`src/rtl/ir_dir_cmd.sv`:
```
// IR command front-end: frame edge detect, NEC complement check, key map,
// same-key repeat suppression, and a small FWFT command FIFO.
module ir_dir_cmd #(
  parameter int unsigned HOLDOFF = 5_000_000,
  parameter int unsigned DEPTH   = 4
) (
  input  logic        clk,
  input  logic        rst,
  input  logic        ir_ready,
  input  logic [31:0] ir_data,
  input  logic        cmd_pop,
  output logic [2:0]  cmd_dout,
  output logic        cmd_empty,
  output logic        cmd_full,
  output logic [1:0]  dir,
  output logic        dir_valid,
  output logic        overflow,
  output logic [7:0]  err_cnt
);

  localparam int unsigned AW = (DEPTH > 1) ? $clog2(DEPTH) : 1;
  localparam int unsigned PW = AW + 1;
  localparam int unsigned HW = 23;
  localparam logic [HW-1:0] HOLD_LOAD = HW'(HOLDOFF - 1);
  localparam logic [2:0] CODE_NONE = 3'd7;

  typedef enum logic [1:0] {S_IDLE, S_CHECK, S_PUSH} state_t;

  state_t        state;
  logic          rdy_d;
  logic [15:0]   key_r;
  logic [2:0]    code_r;
  logic [2:0]    last_code;
  logic [HW-1:0] hold_cnt;
  logic [2:0]    key_code;
  logic          new_frame;

  logic [2:0]    mem [DEPTH];
  logic [PW-1:0] wr_ptr, rd_ptr, wr_nxt, rd_nxt;
  logic          push, pop_ok, push_ok;
  logic [2:0]    head_nxt;

  // Only the key/complement bytes of the frame carry information here.
  logic unused_ok;
  assign unused_ok = ^ir_data[15:0];

  function automatic logic [2:0] map_key(input logic [7:0] key);
    case (key)
      8'h02:   map_key = 3'd0;
      8'h08:   map_key = 3'd1;
      8'h04:   map_key = 3'd2;
      8'h06:   map_key = 3'd3;
      8'h05:   map_key = 3'd4;
      default: map_key = CODE_NONE;
    endcase
  endfunction

  assign key_code  = map_key(key_r[7:0]);
  assign new_frame = ir_ready & ~rdy_d;

  // Frame FSM with repeat holdoff and direction latch.
  always_ff @(posedge clk or posedge rst) begin
    if (rst) begin
      state     <= S_IDLE;
      rdy_d     <= 1'b0;
      key_r     <= '0;
      code_r    <= '0;
      last_code <= CODE_NONE;
      hold_cnt  <= '0;
      dir       <= '0;
      dir_valid <= 1'b0;
      err_cnt   <= '0;
    end else begin
      rdy_d <= ir_ready;
      if (hold_cnt != '0) hold_cnt <= hold_cnt - HW'(1);
      case (state)
        S_IDLE: begin
          if (new_frame) begin
            key_r <= ir_data[31:16];
            state <= S_CHECK;
          end
        end
        S_CHECK: begin
          state <= S_IDLE;
          if (key_r[15:8] != ~key_r[7:0]) begin
            if (err_cnt != 8'hFF) err_cnt <= err_cnt + 8'd1;
          end else if (key_code != CODE_NONE &&
                       !(key_code == last_code && hold_cnt != '0)) begin
            code_r <= key_code;
            state  <= S_PUSH;
          end
        end
        S_PUSH: begin
          state     <= S_IDLE;
          last_code <= code_r;
          hold_cnt  <= HOLD_LOAD;
          if (!code_r[2]) begin
            dir       <= code_r[1:0];
            dir_valid <= 1'b1;
          end
        end
        default: state <= S_IDLE;
      endcase
    end
  end

  // FIFO next-state; a simultaneous pop frees the slot for a push when full.
  always_comb begin
    push     = (state == S_PUSH);
    pop_ok   = cmd_pop & ~cmd_empty;
    push_ok  = push & (~cmd_full | pop_ok);
    wr_nxt   = wr_ptr + PW'(push_ok);
    rd_nxt   = rd_ptr + PW'(pop_ok);
    head_nxt = (push_ok && rd_nxt == wr_ptr) ? code_r : mem[rd_nxt[AW-1:0]];
  end

  always_ff @(posedge clk) begin
    if (push_ok) mem[wr_ptr[AW-1:0]] <= code_r;
  end

  always_ff @(posedge clk or posedge rst) begin
    if (rst) begin
      wr_ptr    <= '0;
      rd_ptr    <= '0;
      cmd_dout  <= '0;
      cmd_empty <= 1'b1;
      cmd_full  <= 1'b0;
      overflow  <= 1'b0;
    end else begin
      wr_ptr    <= wr_nxt;
      rd_ptr    <= rd_nxt;
      cmd_empty <= (rd_nxt == wr_nxt);
      cmd_full  <= (rd_nxt[AW-1:0] == wr_nxt[AW-1:0]) && (rd_nxt[AW] != wr_nxt[AW]);
      cmd_dout  <= (rd_nxt == wr_nxt) ? 3'd0 : head_nxt;
      if (push && !push_ok) overflow <= 1'b1;
    end
  end

endmodule

```
`config.mk`:
```
export PLATFORM = ihp-sg13g2
export DESIGN_NAME = ir_dir_cmd
export DESIGN_NICKNAME = d
export VERILOG_FILES = /design/src/rtl/ir_dir_cmd.sv
export SDC_FILE = /design/constraint.sdc
export NUM_CORES = 1
export LEC_CHECK = 0
export BUFFER_PORTS_ARGS = -buffer_cell sg13g2_buf_2
export CAP_MARGIN = 20
export CELL_PAD_IN_SITES_DETAIL_PLACEMENT = 0
export CELL_PAD_IN_SITES_GLOBAL_PLACEMENT = 1
export CORE_UTILIZATION = 35
export CTS_CLUSTER_DIAMETER = 120
export CTS_CLUSTER_SIZE = 6
export DETAILED_ROUTE_END_ITERATION = 7
export GPL_ROUTABILITY_DRIVEN = 0
export GPL_TIMING_DRIVEN = 1
export PLACE_DENSITY = 0.66
export SYNTH_ARGS = -nofsm -noshare
export SYNTH_HDL_FRONTEND = slang
export SYNTH_SLANG_ARGS = --single-unit
```
`constraint.sdc`:
```
create_clock -name clk -period 1.5 [get_ports clk]
set_input_delay 0.075 -clock clk [delete_from_list [all_inputs] [get_ports clk]]
set_output_delay 0.075 -clock clk [all_outputs]
set_load 0.02 [all_outputs]
```
==> results.yml, run 1 <==
status:
  status: "complete, but fails checks"
  violations: "fanout limit"
yosys:
  yosys_warnings: 1
  yosysSeqAreaShare: 0.571
  synth.distinct_cells: 31
  synth_top_area_frac: 0.571
  synth_cells: 355
  synth_area_per_cell_sq_um: 20.0
  synth.cell_area_sq_um: 7120
  synth_flop_cell: "dfrbpq_1"
  yosys.area.top_type: "dfrbpq_1"
  ys_ff_latch: 83
  netlist_top_cells_area: "dfrbpq_1 (57%), mux2_1 (8.2%), xor2_1 (4.1%), xnor2_1 (3.5%), nand2_1 (3.2%)"
setup_path:
  path_delay_family: "XOR/XNOR gates"
  path_buf_inv: 1
  critPathMaxFanout: 5
  slowest_stage: "xor2_1"
  critical-path-max-stage-delay_ps: 240
  path_cells: "nand4_1 -> xnor2_1 -> xor2_1 -> mux2_1 -> a221oi_1 -> buf_2 -> and2_1"
  cp-start-kind: "flop"
  critPathKind: "reg -> reg"
  required_ps: 1670
  end_kind: "flop"
  worstPathArrival_ps: 1540
power:
  power.density_nw_per_um2: 822
  p_leak_nw: 743
  peakVddDrop_uv: 8490
place:
  portBuffers: 36
  post-dp-hpwl_microns: 8370
final_layout:
  final_util: 0.451
  syn_to_final_growth_pct: 25.9
  drive_above_1_share: 0.140
  layout.nets: 512
  diodes: 0
  fill_cells: 1157
  regArea_sq_um: 4070
  multi_input_area_sq_um: 2890
die:
  num_rows: 37
  die_w_microns: 178
  ios: 53
  coreArea_sq_um: 19900
  fp.dieH_microns: 178
  nWellTaps: 0
  die_area_sq_um: 31500
  initial_core_util: 0.358
hold_path:
  hp-class: "in -> reg"
sta:
  worstMarginPinSlew_ps: 330
  slew_headroom: 0.868
  drv_fanout: 1
  skew_ps: 7.91
  drv_slew: 0
  tns_ps: 0
  setup_viol: 0
  fin_crit_ps: 1370
  hold_violations: 0
  rsz0062_at_grt: "false"
  max_freq_ghz: 0.729
  fin_crit_sh: 0.915
global_routing:
  grt_usage: 0.0517
  antenna_found_initial: 0
  grt_pass1_wl_microns: 18700
  grt_max_degree: 17
  first_global_vias: 3019
  grt_overflow: 0
flow_run:
  drv_cap: 0
route:
  totalWireLength_microns: 11300
  num_vias: 2822
  post-route-drc-count: 0
  drt-initial-drc-count: 80
  metal2Wirelength_microns: 5830
  viasPerCell: 5.79
  final_antenna_net_count: 0
  wire_per_inst_microns: 23.3
  dr.pass1.iters: 4
  route.metal4.wl_microns: 102
  wl_metal3_microns: 5400
cts:
  clkTransAtPathRegs_ps: 30
  clock-sinks: 83
  clk_latency_ps: 290
  cts_tree: "built"
  clock_path_buffers: 2
  cts_root_buf: "buf_8"
  cts_max_level: 4
  cts_inserted_buffers: 17
-- logic make-up after synthesis --
kind of cell           share of synthesized area
AND/OR/NAND/NOR                            0.172
flip-flops                                 0.571
AO/OA/AOI/OAI                             0.0579
XOR/XNOR                                  0.0755
multiplexers                              0.0977
buffers and inverters                     0.0242
other                                    0.00102
-- final cells by class --
class | instances | share of cell area
clock inverters | 13 | 0.00790
clock buffers | 17 | 0.0837
multi-input cells | 245 | 0.323
repair buffers | 101 | 0.112
flip-flops and latches | 83 | 0.454
inverters | 16 | 0.00993
tie cells | 12 | 0.00972
-- metrics by stage --
stage,worst slack [ps],instances,power [mW],hold slack (ps),area [sq um]
6_report,128,487,7.36,40.4,8960
3_3_place_gp,96.3,431,4.94,181,7740
3_5_place_dp,45.8,431,4.96,183,7740
4_1_cts,28.8,478,7.36,39.0,8840
2_1_floorplan,91.0,366,4.62,107,7200
5_1_grt,26.3,487,7.67,45.9,8960
-- registers in the layout, indices dropped and copies added, names as in the netlist, 3 cells and up --
name       flops
last_code      3
rd_ptr         3
wr_ptr         3
mem           12
err_cnt        8
hold_cnt      23
key_r         16
code_r         3
cmd_dout       3
-- report_power, final --
part	internal (mW)	switching, mW
clock network	1.62	0.721
registers	3.52	0.212
logic	0.696	0.594
-- final timing paths --
| kind | from | endpoint | slack [ps] | cells past startpoint |
|---|---|---|---|---|
| max in group asynchronous | rst | hold_cnt[7]$_DFFE_PP0P_ | 1000 | 4 |
| worst max-delay path | cmd_empty$_DFF_PP1_ | cmd_dout[0]$_DFF_PP0_ | 130 | 7 |
| worst min register to register | err_cnt[1]$_DFFE_PP0P_ | err_cnt[1]$_DFFE_PP0P_ | 280 | 1 |
| worst min-delay path | cmd_pop | rd_ptr[2]$_DFF_PP0_ | 40 | 3 |
| worst max register to register | cmd_empty$_DFF_PP1_ | cmd_dout[0]$_DFF_PP0_ | 130 | 7 |
| min in group asynchronous | rst | key_r[5]$_DFFE_PP0P_ | 150 | 3 |
-- what timing repair did --
item | in CTS | in global routing
endpoints found under the hold margin | 17 | 0
hold buffers | 17 | 0
setup buffers | 0 | 9
gates resized for setup | 0 | 3
setup endpoints to repair | 0 | 16
-- layer usage --
metal,share of wire,vias to the layer above,global-route usage
Metal5,0,-,0
Metal4,0.0090,0,0
Metal3,0.48,21,0.0875
Metal2,0.51,1252,0.123
Metal1,-,1549,-
-- synthesized netlist by cell type (7+ instances only) --
library cell / count
dfrbpq_1: 83
nand2_1: 31
o21ai_1: 19
inv_1: 16
xor2_1: 20
nand3_1: 11
xnor2_1: 17
mux2_1: 32
nor3_1: 10
nor2_1: 22
a21oi_1: 14
nor2b_1: 8
and2_1: 7
nand4_1: 7
nor4_1: 7
-- worst register-to-register path, delay by kind of cell (launching register included) --
family / cells / stage delay, ps
XOR/XNOR: 2 / 370
AND/OR/NAND/NOR: 2 / 220
multiplexers: 1 / 210
flip-flops: 1 / 200
AO/OA/AOI/OAI: 1 / 130
buffers and inverters: 1 / 120
-- cell usage in the layout, fill, tap and decap left out, drive strengths merged --
| master | n |
|---|---|
| xnor2 | 17 |
| nor2 | 22 |
| mux4 | 3 |
| mux2 | 32 |
| a21oi | 14 |
| or2 | 4 |
| and3 | 4 |
| dlygate4sd3 | 17 |
| nand4 | 7 |
| or4 | 6 |
| nor3 | 10 |
| nand2b | 5 |
| xor2 | 20 |
| and2 | 7 |
| nand3b | 1 |
| or3 | 4 |
| nand2 | 31 |
| nand3 | 11 |
| inv | 29 |
| and4 | 1 |
| o21ai | 19 |
| buf | 101 |
| a21o | 4 |
| tiehi | 12 |
| dfrbpq | 83 |
| a22oi | 3 |
| nor2b | 8 |
| nor4 | 10 |
| a221oi | 2 |
Power figures use the tool's default switching activity.
==> inputs of run 2 (changes only) <==
--- a/config.mk
+++ b/config.mk
@@ -7,7 +7,7 @@
 export LEC_CHECK = 0
 export BUFFER_PORTS_ARGS = -buffer_cell sg13g2_buf_2
 export CAP_MARGIN = 20
-export CELL_PAD_IN_SITES_DETAIL_PLACEMENT = 0
+export CELL_PAD_IN_SITES_DETAIL_PLACEMENT = 1
 export CELL_PAD_IN_SITES_GLOBAL_PLACEMENT = 1
 export CORE_UTILIZATION = 35
 export CTS_CLUSTER_DIAMETER = 120
==> run 2 against run 1 <==
Against the previous run:
- the flow still finishes with violations (fanout limit)
- via count is 0.50% higher
- combinational power hardly changed
- critical path depth is 1 lower
- non-clock buffer count is 1 lower
- hold slack worse by 4.4 ps
- largest power group unchanged
- critical path type unchanged
- highest routed layer unchanged
- sequential share of layout area is 0.13 points higher
- count of clock-buffer cells in the layout stayed put
==> results.yml, run 2 (synthesis results as in run 1) <==
status:
  status: "complete, but fails checks"
  violations: "fanout limit"
route:
  wire_per_inst_microns: 25.4
  dr.pass1.iters: 4
  viasPerCell: 5.84
  final_antenna_net_count: 0
  num_vias: 2836
  totalWireLength_microns: 12300
  post-route-drc-count: 0
  drt-initial-drc-count: 74
final_layout:
  regMostFlops: "hold_cnt"
  final_cell_area_sq_um: 8930
  most-common-layout-cells: "dfrbpq_1 (83), buf_1 (41), buf_2 (40)"
  diodes: 0
  final_common_cell: "dfrbpq_1"
  stdcell_count: 486
  syn_to_final_growth_pct: 25.5
  largest_reg_flops: 23
  layout.nets: 511
  drive_above_1_share: 0.136
cts:
  cts_tree: "built"
  clk_latency_ps: 290
  clock-sinks: 83
  cts_inserted_buffers: 17
  cts_root_buf: "buf_8"
  clock_path_buffers: 2
  clkTransAtPathRegs_ps: 30
  cts_max_level: 4
setup_path:
  critical-path-max-stage-delay_ps: 240
  required_ps: 1680
  critPathMaxFanout: 5
  worstSetupStartpoint: "rd_ptr[0]$_DFF_PP0_"
  slowest_stage: "xor2_1"
  r2r_start: "rd_ptr[0]$_DFF_PP0_"
  critPathKind: "reg -> reg"
  cp-start-kind: "flop"
  worstPathArrival_ps: 1600
  path_cells: "nand4_1 -> xnor2_1 -> xor2_1 -> mux2_1 -> a221oi_1 -> and2_1"
  end_kind: "flop"
die:
  coreArea_sq_um: 19900
  die_w_microns: 178
  die_area_sq_um: 31500
  nWellTaps: 0
  ios: 53
  num_rows: 37
  fp.dieH_microns: 178
  initial_core_util: 0.358
flow_run:
  drv_cap: 0
sta:
  slew_headroom: 0.858
  drv_fanout: 1
  fin_crit_sh: 0.948
  fin_crit_ps: 1420
  tns_ps: 0
  max_freq_ghz: 0.703
  worstMarginPinSlew_ps: 357
  setup_viol: 0
  hold_violations: 0
  holdWs_ps: 36.0
  drv_slew: 0
  skew_ps: 4.14
power:
  p_leak_nw: 707
  power.density_nw_per_um2: 824
  peakVddDrop_uv: 10100
  p_total_mw: 7.36
hold_path:
  hp-start: "cmd_pop"
  hp-class: "in -> reg"
place:
  portBuffers: 36
  post-dp-hpwl_microns: 8950
  placed_area_sq_um: 7740
  placed_cells: 431
global_routing:
  first_global_vias: 3163
  antenna_found_initial: 0
  grt_overflow: 0
  grt_usage: 0.0564
  grt_max_degree: 17
  grt_pass1_wl_microns: 20100
## run 2: what timing repair did
action / CTS / global route
setup buffers: 1 / 7
cloned: 0 / 0
setup endpoints to repair: 2 / 19
hold buffers: 17 / 0
resized for setup: 0 / 3
pin swaps: 1 / 6
hold endpoints to repair: 17 / 0
## run 2: worst max-delay path, delay by kind of cell (launching register included)
kind | cells | cell delay, ps
AND/OR/NAND/NOR | 2 | 280
flip-flops | 1 | 210
XOR/XNOR | 2 | 380
multiplexers | 1 | 210
AO/OA/AOI/OAI | 1 | 240
## run 2: worst paths after layout
path | to | slack [ps] | cells after the start
setup / recovery | cmd_dout[1]$_DFF_PP0_ | 80 | 6
hold / removal | rd_ptr[2]$_DFF_PP0_ | 40 | 3
setup reg to reg | cmd_dout[1]$_DFF_PP0_ | 80 | 6
hold reg to reg | mem[1][1]$_DFFE_PP_ | 290 | 2
max in group asynchronous | hold_cnt[9]$_DFFE_PP0P_ | 980 | 4
min in group asynchronous | rdy_d$_DFF_PP0_ | 170 | 3
## run 2: power breakdown
group | total (mW) | internal (mW) | switching (mW)
registers | 3.74 | 3.52 | 0.216
clock network | 2.35 | 1.62 | 0.726
logic | 1.28 | 0.668 | 0.611
total | 7.36 | 5.81 | 1.55
## run 2: cell type report
cell class | instances | area (sq um)
clock buffer | 17 | 749
clock inverter | 13 | 70.8
multi-input combinational | 245 | 2890
fill | 1280 | 10900
sequential | 83 | 4070
tie | 12 | 87.1
inverter | 16 | 88.9
timing repair buffer | 100 | 976
## run 2: routing by layer
metal	wire, microns	GRT usage
Metal3	5620	0.0934
Metal4	32	0
Metal2	6680	0.137
Metal5	0	0
## run 2: stage by stage
step | util | setup WS, ps
4_1_cts | 0.445 | 12.1
3_5_place_dp | 0.390 | -2.16
2_1_floorplan | - | 91.0
5_1_grt | 0.450 | -16.2
6_report | 0.450 | 78.3
3_3_place_gp | 0.390 | 96.3
==> inputs of run 3 (changes only) <==
==> constraint.sdc (replaced) <==
create_clock -name clk -period 1.3 [get_ports clk]
set_input_delay 0.065 -clock clk [delete_from_list [all_inputs] [get_ports clk]]
set_output_delay 0.065 -clock clk [all_outputs]
set_load 0.05 [all_outputs]
==> run 3 against run 2 <==
Against the previous run:
- the run ends with fanout limit, setup timing unresolved
- flip-flop and latch count did not move
- sequential power rose by 15%
- final cell count rose by 11%
- count of clock-buffer cells in the layout rose by 2
- first-iteration DRC count rose by 41%
- clock power rose by 17%
- largest cell class unchanged
==> results.yml, run 3 (synthesis results as in run 1) <==
sta:
  hold_violations: 0
  skew_ps: 7.53
  holdWs_ps: 18.8
  fin_crit_ps: 1340
  worstMarginPinSlew_ps: 357
  setup_viol: 10
  slew_headroom: 0.857
  rsz0062_at_grt: "true"
  fin_crit_sh: 1.03
  drv_slew: 0
  fin_ws_ps: -43.7
  drv_fanout: 1
  max_freq_ghz: 0.744
final_layout:
  syn_to_final_growth_pct: 34.1
  final_util: 0.480
  drive_above_1_share: 0.215
  layout.nets: 562
  stdcell_count: 539
  regMostFlops: "hold_cnt"
  diodes: 0
  final_common_cell: "buf_1"
  most-common-layout-cells: "buf_1 (77), dfrbpq_1 (72), buf_2 (53)"
  largest_reg_flops: 23
setup_path:
  rr_worst_depth: 7
  reg2reg_to: "hold_cnt[13]$_DFFE_PP0P_"
  worstSetupStartpoint: "hold_cnt[9]$_DFFE_PP0P_"
  rrSetupSlack_ps: -40
  end_kind: "flop"
  worstPathArrival_ps: 1510
  required_ps: 1470
  critPathMaxFanout: 5
  r2r_start: "hold_cnt[9]$_DFFE_PP0P_"
  critPathKind: "reg -> reg"
  cp-start-kind: "flop"
route:
  wire_per_inst_microns: 24.8
  post-route-drc-count: 0
  totalWireLength_microns: 13400
  drt-initial-drc-count: 104
  dr.pass1.iters: 4
  num_vias: 3040
  viasPerCell: 5.64
  final_antenna_net_count: 0
die:
  fp.dieH_microns: 178
  num_rows: 37
  ios: 53
  die_w_microns: 178
  nWellTaps: 0
  die_area_sq_um: 31500
  coreArea_sq_um: 19900
  initial_core_util: 0.358
power:
  p_leak_nw: 667
  combPwrFrac: 0.220
  clockPowerShare: 0.304
  power.density_nw_per_um2: 944
  internal_power_mw: 6.96
  swShare: 0.227
  pwr-share-seq: 0.477
  p_sw_mw: 2.05
  peakVddDrop_uv: 17500
  p_total_mw: 9.01
global_routing:
  grt_overflow: 0
  grt_usage: 0.0600
  first_global_vias: 3374
  grt_max_degree: 17
  antenna_found_initial: 0
  grt_pass1_wl_microns: 21400
place:
  placed_cells: 473
  post-dp-hpwl_microns: 9430
  portBuffers: 36
  pre_cts_ws_ps: -126
hold_path:
  min_to: "rd_ptr[2]$_DFF_PP0_"
  hp-start: "cmd_pop"
  hp-class: "in -> reg"
  worstHoldPathCells: 3
cts:
  clock_path_buffers: 2
  clkTransAtPathRegs_ps: 30
  cts_max_level: 4
  cts_inserted_buffers: 17
  cts_root_buf: "buf_8"
  clk_latency_ps: 290
  clock-sinks: 83
  cts_tree: "built"
flow_run:
  drv_cap: 0
status:
  status: "complete, but fails checks"
  violations: "fanout limit, setup timing"
-- run 3: cell count changes in the layout (fill, tap and decap cells not counted), moves of 4 or more --
cell,before,now
nor4_1,6,2
nor4_2,4,8
a21oi_1,13,8
dfrbpq_2,0,11
buf_8,2,6
nor2_1,22,17
nor2_2,0,5
a21oi_2,1,6
buf_2,40,53
buf_1,41,77
dfrbpq_1,83,72
-- run 3: metrics by stage --
stage               cell area, sq um  TNS, ps
finish                          9550     -237
global route                    9550    -1640
CTS                             9310    -59.5
detailed placement              8100     -559
global placement                8100     -177
floorplan                       7220    -23.6
-- run 3: worst max-delay path by stage --
stage                                    end  slack, ps  cells after the start
floorplan              cmd_dout[2]$_DFF_PP0_        -10                      6
global placement       code_r[2]$_DFFE_PP0P_        -70                      6
detailed placement     code_r[0]$_DFFE_PP0P_       -130                      6
CTS                    cmd_dout[0]$_DFF_PP0_        -20                      6
global route           cmd_dout[1]$_DFF_PP0_       -130                      6
finish              hold_cnt[13]$_DFFE_PP0P_        -40                      7
-- run 3: metal layers --
layer | vias to the layer above | GRT usage | wire length [microns]
Metal5 | - | 0 | 0
Metal4 | 0 | 0 | 57
Metal3 | 12 | 0.0944 | 5800
Metal2 | 1377 | 0.151 | 7500
Metal1 | 1651 | - | -
-- run 3: final cells by class --
type	count	area (sq um)
inverter	16	88.9
fill	1286	10300
multi-input combinational	245	3010
sequential	83	4090
clock inverter	13	70.8
timing repair buffer	151	1440
tie	12	87.1
clock buffer	19	764
-- run 3: what timing repair did --
action,CTS,global route
hold buffers,17,0
endpoints found under the setup margin,10,35
cloned,0,0
setup buffers,7,12
resized for setup,8,35
pin swaps,9,32
hold endpoints to repair,17,0
-- run 3: critical path, cell delays in order, from the launching register on --
cell      delay (ps)
dfrbpq_2         190
or4_1            220
buf_2             90
nor4_2           190
and2_2           190
nand3b_1         140
xor2_1           130
nor2_1            60
-- run 3: power by group through the flow --
| stage | logic (mW) | registers (mW) | clock network [mW] |
|---|---|---|---|
| finish | 1.98 | 4.29 | 2.74 |
| global route | 2.18 | 4.33 | 2.89 |
| CTS | 1.83 | 4.28 | 2.79 |
| detailed placement | 1.74 | 4.31 | 0 |
| global placement | 1.68 | 4.29 | 0 |
| floorplan | 1.02 | 4.42 | 0 |
